File: src/rtl/flag_pkg.sv
// Shared definitions for the flag register: flag bit positions, ALU opcode
// encoding and the opcode-to-update-mask decode.
package flag_pkg;

  localparam int FLAG_BITS = 7;

  localparam int FLAG_OVF = 6;
  localparam int FLAG_ABV = 5;
  localparam int FLAG_EQ  = 4;
  localparam int FLAG_BLW = 3;
  localparam int FLAG_BTW = 2;
  localparam int FLAG_COL = 1;
  localparam int FLAG_ERR = 0;

  typedef enum logic [3:0] {
    OP_INV = 4'h0,
    OP_ADD = 4'h1,
    OP_SUB = 4'h2,
    OP_MUL = 4'h3,
    OP_DIV = 4'h4,
    OP_MOV = 4'h5,
    OP_AND = 4'h6,
    OP_OR  = 4'h7,
    OP_XOR = 4'h8,
    OP_SHL = 4'h9,
    OP_SHR = 4'hA,
    OP_CMP = 4'hB,
    OP_NOT = 4'hC,
    OP_JMP = 4'hD,
    OP_BR  = 4'hE,
    OP_NOP = 4'hF
  } alu_op_e;

  // Which stored flag bits an opcode is allowed to overwrite on commit.
  // Bits [2:1] are never covered; they belong to the external range unit.
  function automatic logic [FLAG_BITS-1:0] update_mask(input logic [3:0] op);
    logic [FLAG_BITS-1:0] m;
    m = '0;
    case (op)
      OP_ADD, OP_SUB, OP_MUL, OP_DIV: begin
        m[FLAG_OVF] = 1'b1;
        m[FLAG_ERR] = 1'b1;
      end
      OP_CMP: begin
        m[FLAG_ABV] = 1'b1;
        m[FLAG_EQ]  = 1'b1;
        m[FLAG_BLW] = 1'b1;
      end
      OP_INV: m[FLAG_ERR] = 1'b1;
      default: m = '0;
    endcase
    return m;
  endfunction

endpackage

File: src/rtl/flag_stack.sv
// Small LIFO for saving/restoring the flag vector across calls/interrupts.
// The top entry is presented combinationally so a pop restores in one cycle.
module flag_stack #(
  parameter int W     = 7,
  parameter int DEPTH = 4
) (
  input  logic         clk,
  input  logic         reset,
  input  logic         push,
  input  logic         pop,
  input  logic [W-1:0] din,
  output logic [W-1:0] dout,
  output logic         pop_ok,
  output logic         full,
  output logic         empty,
  output logic         err
);

  localparam int AW = (DEPTH > 1) ? $clog2(DEPTH) : 1;
  localparam int CW = $clog2(DEPTH + 1);

  logic [W-1:0]  mem_q [DEPTH];
  logic [CW-1:0] cnt_q, cnt_d;
  logic          err_q, err_d;
  logic          push_ok;
  logic [AW-1:0] top_idx;

  assign full  = (cnt_q == CW'(DEPTH));
  assign empty = (cnt_q == '0);

  // Simultaneous push and pop is treated as illegal, so both are dropped.
  assign push_ok = push & ~pop & ~full;
  assign pop_ok  = pop & ~push & ~empty;

  // DEPTH is a power of two, so the low count bits wrap to the right slot
  // even when the stack is full.
  assign top_idx = cnt_q[AW-1:0] - AW'(1);
  assign dout    = mem_q[top_idx];

  // Next count and illegal-operation detection.
  always_comb begin
    cnt_d = cnt_q;
    if (push_ok)     cnt_d = cnt_q + CW'(1);
    else if (pop_ok) cnt_d = cnt_q - CW'(1);
    err_d = (push & pop) | (push & full) | (pop & empty);
  end

  // Count and error pulse registers.
  always_ff @(posedge clk) begin
    if (reset) begin
      cnt_q <= '0;
      err_q <= 1'b0;
    end else begin
      cnt_q <= cnt_d;
      err_q <= err_d;
    end
  end

  // Storage needs no reset; a push coinciding with reset is abandoned.
  always_ff @(posedge clk) begin
    if (!reset && push_ok) mem_q[cnt_q[AW-1:0]] <= din;
  end

  assign err = err_q;

endmodule

File: src/rtl/flag_register.sv
// Stored ALU flags with per-opcode update masks, external [2:1] writes,
// save/restore stack and a sticky error request to the control unit.
module flag_register
  import flag_pkg::*;
#(
  parameter int FLAG_W = FLAG_BITS,
  parameter int DEPTH  = 4
) (
  input  logic              clk,
  input  logic              reset,
  input  logic [3:0]        alu_op,
  input  logic [FLAG_W-1:0] alu_flags,
  input  logic              alu_we,
  input  logic              ext_we,
  input  logic [1:0]        ext_flags,
  input  logic              clr,
  input  logic              push,
  input  logic              pop,
  input  logic              err_ack,
  output logic [FLAG_W-1:0] flags_stored,
  output logic [FLAG_W-1:0] flags_fwd,
  output logic              err_req,
  output logic              stack_full,
  output logic              stack_empty,
  output logic              stack_err
);

  logic [FLAG_W-1:0] flags_q, flags_d;
  logic [FLAG_W-1:0] upd;
  logic [FLAG_W-1:0] mask;
  logic [FLAG_W-1:0] stk_dout;
  logic              stk_pop_ok;
  logic              err_q, err_d;
  logic              err_ev;

  assign mask = update_mask(alu_op);

  flag_stack #(
    .W     (FLAG_W),
    .DEPTH (DEPTH)
  ) u_stack (
    .clk    (clk),
    .reset  (reset),
    .push   (push),
    .pop    (pop),
    .din    (flags_q),
    .dout   (stk_dout),
    .pop_ok (stk_pop_ok),
    .full   (stack_full),
    .empty  (stack_empty),
    .err    (stack_err)
  );

  // Next flag value: restore beats clear beats the merged ALU/external update.
  always_comb begin
    upd = flags_q;
    if (alu_we) upd = (flags_q & ~mask) | (alu_flags & mask);
    if (ext_we) upd[FLAG_BTW:FLAG_COL] = ext_flags;

    if (stk_pop_ok) flags_d = stk_dout;
    else if (clr)   flags_d = '0;
    else            flags_d = upd;

    err_ev = alu_we & mask[FLAG_ERR] & alu_flags[FLAG_ERR];
    err_d  = err_q;
    if (err_ev)       err_d = 1'b1;
    else if (err_ack) err_d = 1'b0;
  end

  // Flag and error-request registers.
  always_ff @(posedge clk) begin
    if (reset) begin
      flags_q <= '0;
      err_q   <= 1'b0;
    end else begin
      flags_q <= flags_d;
      err_q   <= err_d;
    end
  end

  assign flags_stored = flags_q;
  assign flags_fwd    = reset ? '0 : flags_d;
  assign err_req      = err_q;

endmodule

File: config.mk
export PLATFORM = ihp-sg13g2
export DESIGN_NAME = flag_register
export DESIGN_NICKNAME = d
export VERILOG_FILES = /design/src/rtl/flag_pkg.sv /design/src/rtl/flag_stack.sv /design/src/rtl/flag_register.sv
export SDC_FILE = /design/constraint.sdc
export NUM_CORES = 1
export LEC_CHECK = 0
export BUFFER_PORTS_ARGS = -buffer_cell sg13g2_buf_2
export CAP_MARGIN = 20
export CORE_MARGIN = 20
export CORE_UTILIZATION = 40
export CTS_CLUSTER_SIZE = 4
export DETAILED_ROUTE_END_ITERATION = 16
export PLACE_DENSITY = 0.57
export SYNTH_ARGS = -nofsm -noshare
export SYNTH_HDL_FRONTEND = slang
export SYNTH_SLANG_ARGS = --single-unit
File: constraint.sdc
create_clock -name clk -period 2.52 [get_ports clk]
set_input_delay 0.252 -clock clk [delete_from_list [all_inputs] [get_ports clk]]
set_output_delay 0.252 -clock clk [all_outputs]
set_load 0.03 [all_outputs]
; ---- Yosys cells after proc, flatten, opt, wreduce, memory -nomap -nowiden
; Memory sizes are Yosys's and may differ from the RTL's.
; Index checks and enable logic that the tools add are counted.
[word_totals]
register_bits = 12
ram_bits = 28
inputBits = 21
elab_cells = 55
memories = 1
[mem_list]
columns = name, words, word_bits, rd, rd_ports_with_merged_regs, write_ports, line
row1 = u_stack.mem_q, 4, 7, 1, 0, 1, flag_stack.sv:22  ; logic [W-1:0] mem_q [DEPTH];
[classes]
n_addsub = 3
n_eq_ne = 6
muxes = 14
bitwise = 19
reduce_logical = 8
[ops]
columns = operator, count
row1 = 7-bit 2-to-1 mux, 4
row2 = 7-bit AND, 2
row3 = 1-bit AND, 9
row4 = 3-bit 2-to-1 mux, 3
row5 = "4-bit by 2-bit equality test with 1-bit output, second input constant", 2
row6 = 7-bit NOT, 1
row7 = 7-bit OR, 1
row8 = 1-bit 2-to-1 mux, 6
row9 = 5-bit OR reduction, 1
row10 = "4-bit by 1-bit equality test with 1-bit output, second input constant", 1
row11 = "4-bit by 3-bit equality test with 1-bit output, second input constant", 1
row12 = "4-bit equality test, second input constant", 1
row13 = 4-bit logical NOT, 1
row14 = 1-bit NOT, 4
row15 = 2-bit nonzero test, 2
row16 = 4-bit OR reduction, 1
row17 = "3-bit by 1-bit adder with 3-bit output, second input constant", 1
row18 = "3-bit equality test, second input constant", 1
row19 = 3-bit logical NOT, 1
row20 = "3-bit by 1-bit subtractor with 3-bit output, second input constant", 1
row21 = 2-bit 2-to-1 mux, 1
row22 = 1-bit OR, 2
row23 = "2-bit by 1-bit subtractor with 2-bit output, second input constant", 1
row24 = 1-bit logical AND, 1
row25 = 1-bit logical NOT, 1

; ---- Longest topological paths before layout
; Gate-level depths: netlist (run 1).
[logic_depth]
word_depth = 11
mapped_depth = 6
ltp_nobuf = 4

; ---- By module
; Synthesis (run 1) repeated with hierarchy kept, for this count alone.
[hier_totals]
cells_unflattened = 155
hier_area_um2 = 3610.5
[modules_own_cells]
columns = module, instances, cells_each, area_per_inst_um2
row1 = flag_stack, 1, 108, 2814.1
row2 = flag_register, 1, 47, 796.4

; ---- Worst setup path before layout (run 1)
; Ideal clock, no wire load.
[synth_path]
path_kind = reg2out
from = reg u_stack.cnt_q[0]
to = out flags_fwd[1]
arrival_ps = 1054
t_required_ps = 2268
path_slack_ps = 1214
path_stages_with_launch = 6
path_cell_list = dfrbpq_1 buf_4 nor3_2 nor2_1 or3_1 a21oi_1
[synth_via]
elab_chain_cells = 5
word_cells_on_any_way = 7
cone_classes = add/sub (1) / mux (2) / bitwise (2) / reduce/logical (1) / memory (1)
[synth_lines]
columns = item, line
row1 = start: declaration, flag_stack.sv:23  ; logic [CW-1:0] cnt_q, cnt_d;
row2 = start signal: assignment, flag_stack.sv:54  ; cnt_q <= cnt_d;
row3 = 3-bit logical NOT, flag_stack.sv:29  ; assign empty = (cnt_q == '0);
row4 = net stack_empty, flag_register.sv:24  ; output logic stack_empty,
row5 = 1-bit NOT, flag_stack.sv:33  ; assign pop_ok = pop & ~push & ~empty;
row6 = 1-bit AND, flag_stack.sv:33
row7 = 7-bit 2-to-1 mux, flag_register.sv:60  ; if (stk_pop_ok) flags_d = stk_dout;
row8 = 7-bit 2-to-1 mux, --
row9 = end: declaration, flag_register.sv:21  ; output logic [FLAG_W-1:0] flags_fwd,
; The timed path passes the listed nets, and every way through them passes these cells.

; ---- Worst setup path in the final report (run 1)
[layout_path]
from = reg u_stack.cnt_q[1]
to = out flags_fwd[6]
[layout_via]
elab_chain_cells = 5
word_cells_on_any_way = 7
cone_classes = add/sub (1) / mux (2) / bitwise (2) / reduce/logical (1) / memory (1)
[layout_lines]
columns = item, line
row1 = "parallel branches: the longest is 3 deep, another holds memory 4 x 7 bit", --
row2 = 7-bit 2-to-1 mux *, flag_register.sv:60
row3 = 7-bit 2-to-1 mux *, --
; Mark *: on every way between the ends.

==> results of run 1 <==
==> routing by layer <==
| layer | track usage, % | routed length (um) | vias to the layer above |
|---|---|---|---|
| Metal5 | 0 | 0 | - |
| Metal4 | 0 | 76 | 0 |
| Metal3 | 8.13 | 2780 | 14 |
| Metal2 | 12.7 | 3520 | 582 |
| Metal1 | - | - | 720 |
==> worst max-delay path by stage <==
stage	to	slack (ps)	depth (start not counted)
after detailed placement	flags_fwd[6]	950	5
after CTS	flags_fwd[6]	700	5
after floorplan	flags_fwd[1]	1210	5
final	flags_fwd[6]	710	5
after global placement	u_stack.mem_q[3][2]	940	4
after global routing	flags_fwd[5]	630	5
==> logic make-up (layout without fill, tap and decap cells) <==
| group | count (synthesis) | after routing | share of synthesized area [%] |
|---|---|---|---|
| multiplexers | 40 | 40 | 23.9 |
| AND/OR/NAND/NOR | 41 | 41 | 11.6 |
| AO/OA/AOI/OAI | 21 | 21 | 6.06 |
| buffers and inverters | 10 | 52 | 3.80 |
| other | 1 | 40 | 0.200 |
| XOR/XNOR | 1 | 1 | 0.400 |
| flip-flops | 40 | 40 | 54.1 |
==> critical path: cells and delay by family (launching register included) <==
kind                   cells  cell delay, ps
AND/OR/NAND/NOR            1              80
AO/OA/AOI/OAI              1             110
flip-flops                 1             390
buffers and inverters      2             440
multiplexers               1             310
==> registers in the layout, indices dropped and copies added, names as in the netlist <==
signal         flops
u_stack.err        1
flags_stored       7
u_stack.mem_q     28
err_req            1
u_stack.cnt_q      3
==> power breakdown <==
| part | switching (mW) | internal, mW |
|---|---|---|
| Sequential | 0.00644 | 0.873 |
| Combinational | 0.0390 | 0.0351 |
| Clock | 0.135 | 0.131 |
| Total | 0.180 | 1.04 |
==> area by class of cell <==
type | instances | share of cell area [%]
Clock buffer | 9 | 3.06
Tie cell | 40 | 6.79
Timing Repair Buffer | 40 | 8.32
Sequential cell | 40 | 45.9
Inverter | 3 | 0.382
Multi-Input combinational cell | 103 | 35.6
==> metrics by stage <==
step | std cells | utilization [%] | hold slack, ps | setup WS (ps)
floorplan | 193 | - | 299 | 1210
global placement | 226 | 48.0 | 293 | 941
detailed placement | 226 | 48.0 | 299 | 952
finish | 235 | 49.6 | 181 | 712
CTS | 235 | 49.6 | 170 | 698
global route | 235 | 49.6 | 165 | 630
==> cells in the final DEF (no fill, tap or decap), drive strengths merged <==
master / n
o21ai: 5
nor4: 2
nor2: 4
a221oi: 2
a21oi: 9
mux4: 7
nand2: 4
buf: 49
mux2: 33
nand3: 3
tiehi: 40
nor3: 5
nand2b: 3
inv: 3
a21o: 5
nor2b: 8
or3: 3
dfrbpq: 40
xor2: 1
and4: 1
and2: 8
==> load_flow_metrics.sql, run 1 <==
INSERT INTO impl_metrics (metric_group, metric, value, unit) VALUES
('cells_and_area', 'antennaDiodeCount', '0', ''),
('die', 'floorplan.die.height', '135', 'um'),
('yosys', 'netlist_area', '0.00363', 'mm2'),
('setup_path', 'ff2ff_setup_slack', '940', 'ps'),
('status', 'run_status', 'finished, final reports clean', ''),
('yosys', 'synth_top_cells_by_area', 'sg13g2_dfrbpq_1 (54%), sg13g2_mux2_1 (17%), sg13g2_mux4_1 (7.4%)', ''),
('clock_tree', 'clock_latency', '220', 'ps'),
('yosys', 'post-synth-top-count-cell', 'sg13g2_dfrbpq_1', ''),
('clock_tree', 'postCtsSetupRepairBufs', '0', ''),
('timing', 'setup_violation_total_in_the_final_timing_report', '0', ''),
('timing', 'final_period_minus_worst_setup_slack', '1810', 'ps'),
('yosys', 'syn-instance-count', '154', ''),
('clock_tree', 'tritoncts_clock_tree', 'built', ''),
('cells_and_area', 'seq_area', '0.00196', 'mm2'),
('cells_and_area', 'post-route-cell-area', '0.00427', 'mm2'),
('clock_tree', 'root_buffer', 'sg13g2_buf_4', ''),
('yosys', 'synth_area_per_cell', '23.5', 'um2'),
('flow_run', 'timing.max_cap.violations', '0', ''),
('setup_path', 'worst-endpoint-required', '2270', 'ps'),
('grt', 'grt_use_total', '5.08', '%'),
('grt', 'antenna_found_initial', '0', ''),
('timing', 'fmax', '0.553', 'GHz'),
('setup_path', 'crit_path_max_fanout', '8', ''),
('setup_path', 'critPathArrivalTime', '1560', 'ps'),
('yosys', 'synth_top_cells_by_count', 'sg13g2_dfrbpq_1 (40), sg13g2_mux2_1 (33), sg13g2_a21oi_1 (9)', ''),
('cells_and_area', 'post_route_cells_drive_above_1_share', '21.3', '%'),
('timing', 'timing.slew.headroom', '76.4', '%'),
('die', 'start_util', '42.0', '%'),
('die', 'design.portCount', '39', ''),
('yosys', 'synthesis_warning_total', '1', ''),
('timing', 'layout_worst_path_cycle_share', '71.7', '%'),
('die', 'floorplan.die_area', '0.0183', 'mm2'),
('clock_tree', 'clock_sink_count', '40', ''),
('cells_and_area', 'final_nets', '258', ''),
('die', 'core.rowCount', '24', ''),
('clock_tree', 'post_cts_resized', '0', ''),
('timing', 'finalMaxSlewViolations', '0', ''),
('die', 'die-width', '135', 'um'),
('timing', 'final-hold-violation-count', '0', ''),
('grt', 'grt_start_max_net_pins', '9', ''),
('timing', 'max_slew.worst_pin.slew', '591', 'ps'),
('clock_tree', 'worst_setup_hold_path_clk_slew', '40', 'ps'),
('setup_path', 'timing_worst_setup_path_type', 'flop to output port', ''),
('yosys', 'seq_area_frac_synth', '54.1', '%'),
('setup_path', 'r2r-end', 'u_stack.mem_q[3][2]', ''),
('hold_path', 'min_delay_worst_endpoint', 'u_stack.err', ''),
('clock_tree', 'cts-buffers-inserted', '9', ''),
('placed_design', 'port_buffers', '36', ''),
('setup_path', 'worst_r2r_path_depth', '4', ''),
('cells_and_area', 'fillers', '498', ''),
('clock_tree', 'post_cts_hold_buffer_count', '0', ''),
('yosys', 'yosys_most_used_dff', 'sg13g2_dfrbpq_1', ''),
('yosys', 'number_of_distinct_library_cells_after_synthesis', '26', ''),
('route', 'detail_route.first_pass.iterations', '4', ''),
('setup_path', 'critPathLaunchType', 'flop', ''),
('yosys', 'synth_top_area_cell', 'sg13g2_dfrbpq_1', ''),
('setup_path', 'r2r-start', 'u_stack.cnt_q[1]', ''),
('die', 'design.core.area', '0.00862', 'mm2'),
('timing', 'skew', '3.14', 'ps'),
('timing', 'fanout_violations', '0', ''),
('pwr', 'worst_ir_drop_vdd', '0.00217', 'V'),
('grt', 'grt_pass1_wl', '9640', 'um'),
('setup_path', 'critPathMaxStageDelay', '390', 'ps'),
('placed_design', 'place_hpwl', '4800', 'um'),
('route', 'dr_total_vias', '1316', ''),
('placed_design', 'gp_routability_congestion', '0.468', ''),
('setup_path', 'crit_path_cell_trace', 'buf_1 > mux4_1 > and2_1 > a21o_1 > buf_2', ''),
('grt', 'grt_pass1_vias', '1421', ''),
('setup_path', 'crit_path_end_kind', 'output port', ''),
('setup_path', 'critical-path-slowest-cell', 'sg13g2_dfrbpq_1', ''),
('route', 'detailedRoute.firstIterationViolations', '71', '');
Power figures use the tool's default switching activity.
==> run 2: changes to the inputs <==
--- a/config.mk
+++ b/config.mk
@@ -11,7 +11,7 @@
 export CORE_UTILIZATION = 40
 export CTS_CLUSTER_SIZE = 4
 export DETAILED_ROUTE_END_ITERATION = 16
-export PLACE_DENSITY = 0.57
+export PLACE_DENSITY = 0.6
 export SYNTH_ARGS = -nofsm -noshare
 export SYNTH_HDL_FRONTEND = slang
 export SYNTH_SLANG_ARGS = --single-unit
==> constraint.sdc (replaced) <==
create_clock -name clk -period 1.6 [get_ports clk]
set_input_delay 0.16 -clock clk [delete_from_list [all_inputs] [get_ports clk]]
set_output_delay 0.16 -clock clk [all_outputs]
set_load 0.03 [all_outputs]
==> run 2 against run 1 <==
  * First-iteration DRC count is 55% lower
  * Setup slack worse by 570 ps
  * Combinational power is 62% higher
  * Global-route usage is 0.30 points lower
  * Flip-flop and latch count stayed put
  * Die area stayed put
  * Critical path depth is 1 higher
  * Clock-buffer cell count stayed put
  * Cell count is 3.8% higher
  * Routed wire length is 5.9% lower
  * Register-to-register slack worse by 610 ps
  * Clock skew hardly changed
==> load_flow_metrics.sql, run 2 (same netlist as run 1, synthesis figures left out) <==
INSERT INTO impl_metrics (metric_group, metric, value, unit) VALUES
('die', 'design.core.area', '0.00862', 'mm2'),
('cells_and_area', 'seq_area', '0.00196', 'mm2'),
('clock_tree', 'post_cts_hold_buffer_count', '0', ''),
('timing', 'finalMaxSlewViolations', '0', ''),
('grt', 'globalRouteOverflowTotal', '0', ''),
('route', 'viasPerCell', '5.17', ''),
('clock_tree', 'tritoncts_clock_tree', 'built', ''),
('clock_tree', 'clock_latency', '220', 'ps'),
('timing', 'grt_setup_unrepaired', 'no', ''),
('cells_and_area', 'postLayoutCoreUtil', '50.5', '%'),
('timing', 'final_period_minus_worst_setup_slack', '1460', 'ps'),
('cells_and_area', 'multi_input_comb_area', '0.00152', 'mm2'),
('timing', 'skew', '3.35', 'ps'),
('route', 'top_layer_used', 'Metal4', ''),
('setup_path', 'critPathMaxStageDelay', '230', 'ps'),
('setup_path', 'r2r-end', 'u_stack.mem_q[1][3]', ''),
('die', 'design.portCount', '39', ''),
('setup_path', 'r2r-start', 'u_stack.cnt_q[0]', ''),
('route', 'routed_wirelength', '6000', 'um'),
('cells_and_area', 'fillers', '490', ''),
('setup_path', 'critPathLaunchType', 'flop', ''),
('cells_and_area', 'area_growth_syn_to_layout', '20.2', '%'),
('hold_path', 'holdPathStages', '2', ''),
('setup_path', 'critPathArrivalTime', '1300', 'ps'),
('placed_design', 'gp_routability_congestion', '0.488', ''),
('clock_tree', 'htree_num_levels', '3', ''),
('setup_path', 'ff2ff_setup_slack', '330', 'ps'),
('hold_path', 'min_delay_worst_endpoint', 'u_stack.cnt_q[2]', ''),
('timing', 'layout_worst_path_cycle_share', '91.2', '%'),
('pwr', 'worst_ir_drop_vdd', '0.00253', 'V'),
('timing', 'setup_violation_total_in_the_final_timing_report', '0', ''),
('cells_and_area', 'post_route_cells_drive_above_1_share', '21.7', '%'),
('timing', 'fmax', '0.685', 'GHz'),
('route', 'route.metal4.wl', '67', 'um'),
('setup_path', 'worst_r2r_path_depth', '5', ''),
('hold_path', 'type_of_the_most_critical_hold_path', 'input port to flop', ''),
('die', 'start_util', '42.0', '%'),
('clock_tree', 'root_buffer', 'sg13g2_buf_4', ''),
('die', 'core.rowCount', '24', ''),
('cells_and_area', 'final_nets', '267', ''),
('die', 'die-width', '135', 'um'),
('setup_path', 'worst-endpoint-required', '1440', 'ps'),
('setup_path', 'critical-path-top-delay-family', 'simple AND/OR/NAND/NOR gates', ''),
('timing', 'timing.slew.headroom', '89.5', '%'),
('die', 'tapcell.inserted', '0', ''),
('clock_tree', 'clk_path_buf_depth', '2', ''),
('grt', 'antenna_found_initial', '0', ''),
('grt', 'grt_pass1_wl', '9190', 'um'),
('placed_design', 'port_buffers', '36', ''),
('timing', 'max_slew.worst_pin.slew', '263', 'ps'),
('hold_path', 'timing.hold.worst.start', 'reset', ''),
('grt', 'grt_use_total', '4.78', '%'),
('route', 'wl_per_cell', '24.6', 'um'),
('clock_tree', 'clock_sink_count', '40', ''),
('route', 'detail_route.first_pass.iterations', '3', ''),
('clock_tree', 'cts-buffers-inserted', '9', ''),
('timing', 'fanout_violations', '0', ''),
('die', 'floorplan.die_area', '0.0183', 'mm2'),
('die', 'floorplan.die.height', '135', 'um'),
('route', 'ant_nets', '0', ''),
('route', 'final_routed_drc_violation_total', '0', ''),
('status', 'run_status', 'finished, final reports clean', ''),
('route', 'dr_total_vias', '1261', ''),
('setup_path', 'crit_top_cell', 'sg13g2_nor3_2', ''),
('setup_path', 'path_buf_inv', '2', ''),
('flow_run', 'timing.max_cap.violations', '0', ''),
('timing', 'fin_setup_tns', '0', 'ps'),
('setup_path', 'crit_path_cell_trace', 'nor3_2 > nor2_1 > nor3_2 > buf_8 > a21o_1 > buf_2', ''),
('route', 'wl_metal2', '3250', 'um'),
('pwr', 'power.static_leakage', '285', 'nW'),
('cells_and_area', 'layout_common_cells', 'sg13g2_dfrbpq_1 (40), sg13g2_tiehi (40), sg13g2_buf_2 (38), sg13g2_mux2_1 (33), sg13g2_buf_1 (10)', ''),
('cells_and_area', 'antennaDiodeCount', '0', ''),
('placed_design', 'place_hpwl', '4560', 'um'),
('setup_path', 'timing_worst_setup_path_type', 'flop to output port', ''),
('setup_path', 'crit_path_max_fanout', '6', ''),
('route', 'metal3_wirelength', '2680', 'um'),
('cells_and_area', 'largest_register_ff_count', '28', ''),
('timing', 'final-hold-violation-count', '0', ''),
('setup_path', 'crit_path_end_kind', 'output port', ''),
('route', 'detailedRoute.firstIterationViolations', '32', ''),
('setup_path', 'critical-path-slowest-cell', 'sg13g2_dfrbpq_1', ''),
('grt', 'grt_start_max_net_pins', '9', ''),
('clock_tree', 'worst_setup_hold_path_clk_slew', '40', 'ps'),
('grt', 'grt_pass1_vias', '1441', ''),
('pwr', 'power.density_cell_area', '441', 'mW/mm2');
run 2: changes by cell type in the layout (fill, tap and decap cells not counted), sizes merged:
cell and delta:
buf +9
run 2: power breakdown:
group,switching [mW],total [mW],internal (mW)
clock,0.211,0.417,0.206
combinational,0.0621,0.120,0.0583
sequential,0.00873,1.38,1.37
run 2: through the flow:
stage / instance area [um2] / hold WS [ps] / std cells / setup slack [ps] / power, mW
global route: 4360 / 105 / 244 / 34.0 / 1.99
CTS: 4330 / 115 / 243 / 34.6 / 1.93
global placement: 4200 / 299 / 234 / 294 / 1.52
floorplan: 3910 / 270 / 193 / 344 / 1.48
finish: 4360 / 125 / 244 / 140 / 1.92
detailed placement: 4200 / 299 / 234 / 291 / 1.52
run 2: repair_timing:
item | in CTS | in global routing
setup endpoints to repair | 0 | 5
resized for setup | 0 | 1
setup buffers | 0 | 1
run 2: cell type report:
cell class                 count  share of cell area (%)
clock buffer                   9                    3.00
inverter                       3                   0.375
tie                           40                    6.66
timing repair buffer          49                    10.1
sequential                    40                    45.0
multi-input combinational    103                    34.9
run 2: layer usage:
| layer | global-route usage (%) | up-vias |
|---|---|---|
| Metal5 | 0 | - |
| Metal3 | 7.81 | 8 |
| Metal4 | 0 | 0 |
| Metal2 | 11.8 | 517 |
| Metal1 | - | 736 |
run 2: worst reg2reg max path: stages (launching register included):
cell,delay [ps]
sg13g2_dfrbpq_1,250
sg13g2_buf_1,240
sg13g2_inv_1,110
sg13g2_nor4_2,180
sg13g2_buf_1,190
sg13g2_mux2_1,190
run 2: worst max path at each step:
stage / start / to / cells past startpoint
floorplan: u_stack.cnt_q[0] / flags_stored[1] / 5
global placement: u_stack.cnt_q[1] / flags_fwd[3] / 5
detailed placement: u_stack.cnt_q[1] / flags_fwd[0] / 5
CTS: u_stack.cnt_q[1] / flags_fwd[3] / 5
global route: u_stack.cnt_q[1] / flags_fwd[6] / 6
finish: u_stack.cnt_q[2] / flags_fwd[0] / 6
==> run 3: changes to the inputs <==
--- a/config.mk
+++ b/config.mk
@@ -11,6 +11,7 @@
 export CORE_UTILIZATION = 40
 export CTS_CLUSTER_SIZE = 4
 export DETAILED_ROUTE_END_ITERATION = 16
+export GPL_TIMING_DRIVEN = 0
 export PLACE_DENSITY = 0.6
 export SYNTH_ARGS = -nofsm -noshare
 export SYNTH_HDL_FRONTEND = slang
==> run 3 against run 2 <==
  * Fmax shrank 2.8%
  * First-iteration DRC count grew 78%
  * Hold slack gained 8.0 ps
  * Sequential power is essentially flat
  * Die area is the same
  * Via count grew 2.5%
  * Critical endpoint is now flags_fwd[4]
==> load_flow_metrics.sql, run 3 (same netlist as run 1, synthesis figures left out) <==
INSERT INTO impl_metrics (metric_group, metric, value, unit) VALUES
('route', 'wl_per_cell', '25.7', 'um'),
('setup_path', 'critPathArrivalTime', '1340', 'ps'),
('route', 'ant_nets', '0', ''),
('die', 'design.core.area', '0.00862', 'mm2'),
('setup_path', 'crit_path_max_fanout', '8', ''),
('timing', 'max_slew.worst_pin.slew', '557', 'ps'),
('cells_and_area', 'area_growth_syn_to_layout', '22.0', '%'),
('timing', 'fanout_violations', '0', ''),
('clock_tree', 'post_cts_hold_buffer_count', '0', ''),
('clock_tree', 'root_buffer', 'sg13g2_buf_4', ''),
('route', 'viasPerCell', '5.34', ''),
('clock_tree', 'clock_sink_count', '40', ''),
('clock_tree', 'clock_latency', '220', 'ps'),
('die', 'floorplan.die.height', '135', 'um'),
('setup_path', 'critPathLaunchType', 'flop', ''),
('route', 'detailedRoute.firstIterationViolations', '57', ''),
('hold_path', 'type_of_the_most_critical_hold_path', 'input port to flop', ''),
('pwr', 'worst_ir_drop_vdd', '0.00328', 'V'),
('pwr', 'comb_power_share', '6.8', '%'),
('cells_and_area', 'layout_common_cells', 'sg13g2_dfrbpq_1 (40), sg13g2_tiehi (40), sg13g2_buf_2 (39), sg13g2_mux2_1 (33), sg13g2_buf_4 (11)', ''),
('pwr', 'power.share.clock', '21.9', '%'),
('setup_path', 'worst_r2r_path_depth', '5', ''),
('grt', 'grt_start_max_net_pins', '9', ''),
('grt', 'grt_pass1_vias', '1405', ''),
('clock_tree', 'htree_num_levels', '3', ''),
('pwr', 'seq_power_share', '71.3', '%'),
('timing', 'setup_violation_total_in_the_final_timing_report', '0', ''),
('clock_tree', 'cts-buffers-inserted', '9', ''),
('die', 'die-width', '135', 'um'),
('pwr', 'power.static_leakage', '283', 'nW'),
('route', 'detail_route.first_pass.iterations', '4', ''),
('setup_path', 'ff2ff_setup_slack', '210', 'ps'),
('flow_run', 'timing.max_cap.violations', '0', ''),
('placed_design', 'port_buffers', '36', ''),
('timing', 'layout_worst_path_cycle_share', '93.9', '%'),
('die', 'design.portCount', '39', ''),
('cells_and_area', 'post_route_cells_drive_above_1_share', '24.4', '%'),
('timing', 'final-hold-violation-count', '0', ''),
('timing', 'fin_setup_tns', '0', 'ps'),
('route', 'final_routed_drc_violation_total', '0', ''),
('timing', 'finalMaxSlewViolations', '0', ''),
('die', 'tapcell.inserted', '0', ''),
('pwr', 'internal_power', '1.64', 'mW'),
('placed_design', 'place_hpwl', '4610', 'um'),
('die', 'core.rowCount', '24', ''),
('status', 'run_status', 'finished, final reports clean', ''),
('timing', 'final_period_minus_worst_setup_slack', '1500', 'ps'),
('die', 'floorplan.die_area', '0.0183', 'mm2'),
('clock_tree', 'worst_setup_hold_path_clk_slew', '40', 'ps'),
('pwr', 'power.share.switching', '15.0', '%'),
('grt', 'grt_pass1_wl', '9320', 'um'),
('setup_path', 'timing.critical_path.from', 'u_stack.cnt_q[1]', ''),
('setup_path', 'timing_worst_setup_path_type', 'flop to output port', ''),
('clock_tree', 'tritoncts_clock_tree', 'built', ''),
('timing', 'skew', '4.77', 'ps'),
('cells_and_area', 'largest_register_ff_count', '28', ''),
('clock_tree', 'clk_path_buf_depth', '2', ''),
('cells_and_area', 'final_nets', '265', ''),
('setup_path', 'cp-endpoint', 'flags_fwd[4]', ''),
('timing', 'grt_setup_unrepaired', 'no', ''),
('pwr', 'p_switching', '0.291', 'mW'),
('timing', 'fmax', '0.666', 'GHz'),
('cells_and_area', 'antennaDiodeCount', '0', ''),
('setup_path', 'worst-endpoint-required', '1440', 'ps'),
('grt', 'grt_use_total', '4.87', '%'),
('timing', 'timing.slew.headroom', '77.8', '%'),
('route', 'dr_total_vias', '1292', ''),
('route', 'routed_wirelength', '6210', 'um'),
('setup_path', 'r2r-start', 'u_stack.cnt_q[1]', ''),
('setup_path', 'crit_path_end_kind', 'output port', ''),
('die', 'start_util', '42.0', '%'),
('placed_design', 'gp_routability_congestion', '0.488', ''),
('grt', 'globalRouteOverflowTotal', '0', ''),
('setup_path', 'r2r-end', 'u_stack.mem_q[1][2]', ''),
('cells_and_area', 'postLayoutCoreUtil', '51.3', '%'),
('grt', 'antenna_found_initial', '0', ''),
('pwr', 'power.density_cell_area', '438', 'mW/mm2');
-- run 3: changes by cell type in the layout (fill, tap and decap cells not counted), sizes merged --
cell / change
buf: -2
-- run 3: per-layer routing --
metal   track usage, %  wire, um  up-vias
Metal5               0         0        -
Metal3            7.75      2750        4
Metal4               0        10        0
Metal1               -         -      736
Metal2            12.3      3460      552
-- run 3: how the worst min path moves through the flow --
stage	depth (start not counted)	endpoint	startpoint	slack [ps]
2_1_floorplan	2	u_stack.err	pop	270
6_report	3	err_req	alu_flags[0]	130
3_3_place_gp	2	err_req	err_req	300
3_5_place_dp	2	err_req	err_req	300
4_1_cts	3	err_req	alu_flags[0]	130
5_1_grt	3	u_stack.err	pop	130
-- run 3: power by group through the flow --
stage	registers [mW]	clock network (mW)	logic (mW)
2_1_floorplan	1.40	0	0.0810
3_3_place_gp	1.40	0	0.125
3_5_place_dp	1.40	0	0.127
4_1_cts	1.38	0.441	0.128
5_1_grt	1.38	0.478	0.142
6_report	1.38	0.424	0.131
-- run 3: repair_timing --
item	CTS	global route
setup buffers	0	1
gates resized for setup	1	2
pin swaps	0	1
setup endpoints to repair	5	6
-- run 3: area by class of cell --
cell class                      instances  area (um2)
Multi-Input combinational cell        103        1530
Sequential cell                        40        1960
Tie cell                               40         290
Clock buffer                            9         131
Buffer                                  7         122
Inverter                                3        16.3
Timing Repair Buffer                   40         376
Fill cell                             490        4200
-- run 3: per-stage QoR --
| stage | worst slack [ps] | hold slack, ps | instance area (um2) | std cells | total power, mW |
|---|---|---|---|---|---|
| 3_5_place_dp | 77.7 | 298 | 4260 | 232 | 1.52 |
| 5_1_grt | 17.8 | 130 | 4420 | 242 | 2.00 |
| 2_1_floorplan | 344 | 270 | 3910 | 193 | 1.48 |
| 6_report | 98.1 | 133 | 4420 | 242 | 1.94 |
| 4_1_cts | 34.1 | 128 | 4390 | 241 | 1.95 |
| 3_3_place_gp | 182 | 301 | 4230 | 229 | 1.52 |
-- run 3: worst max-delay path: stages, from the launching register on --
cell and delay, ps:
sg13g2_dfrbpq_1 190, sg13g2_buf_8 100, sg13g2_buf_16 70, sg13g2_buf_2 180, sg13g2_mux4_1 270, sg13g2_and2_1 80, sg13g2_a21o_1 110, sg13g2_buf_2 110
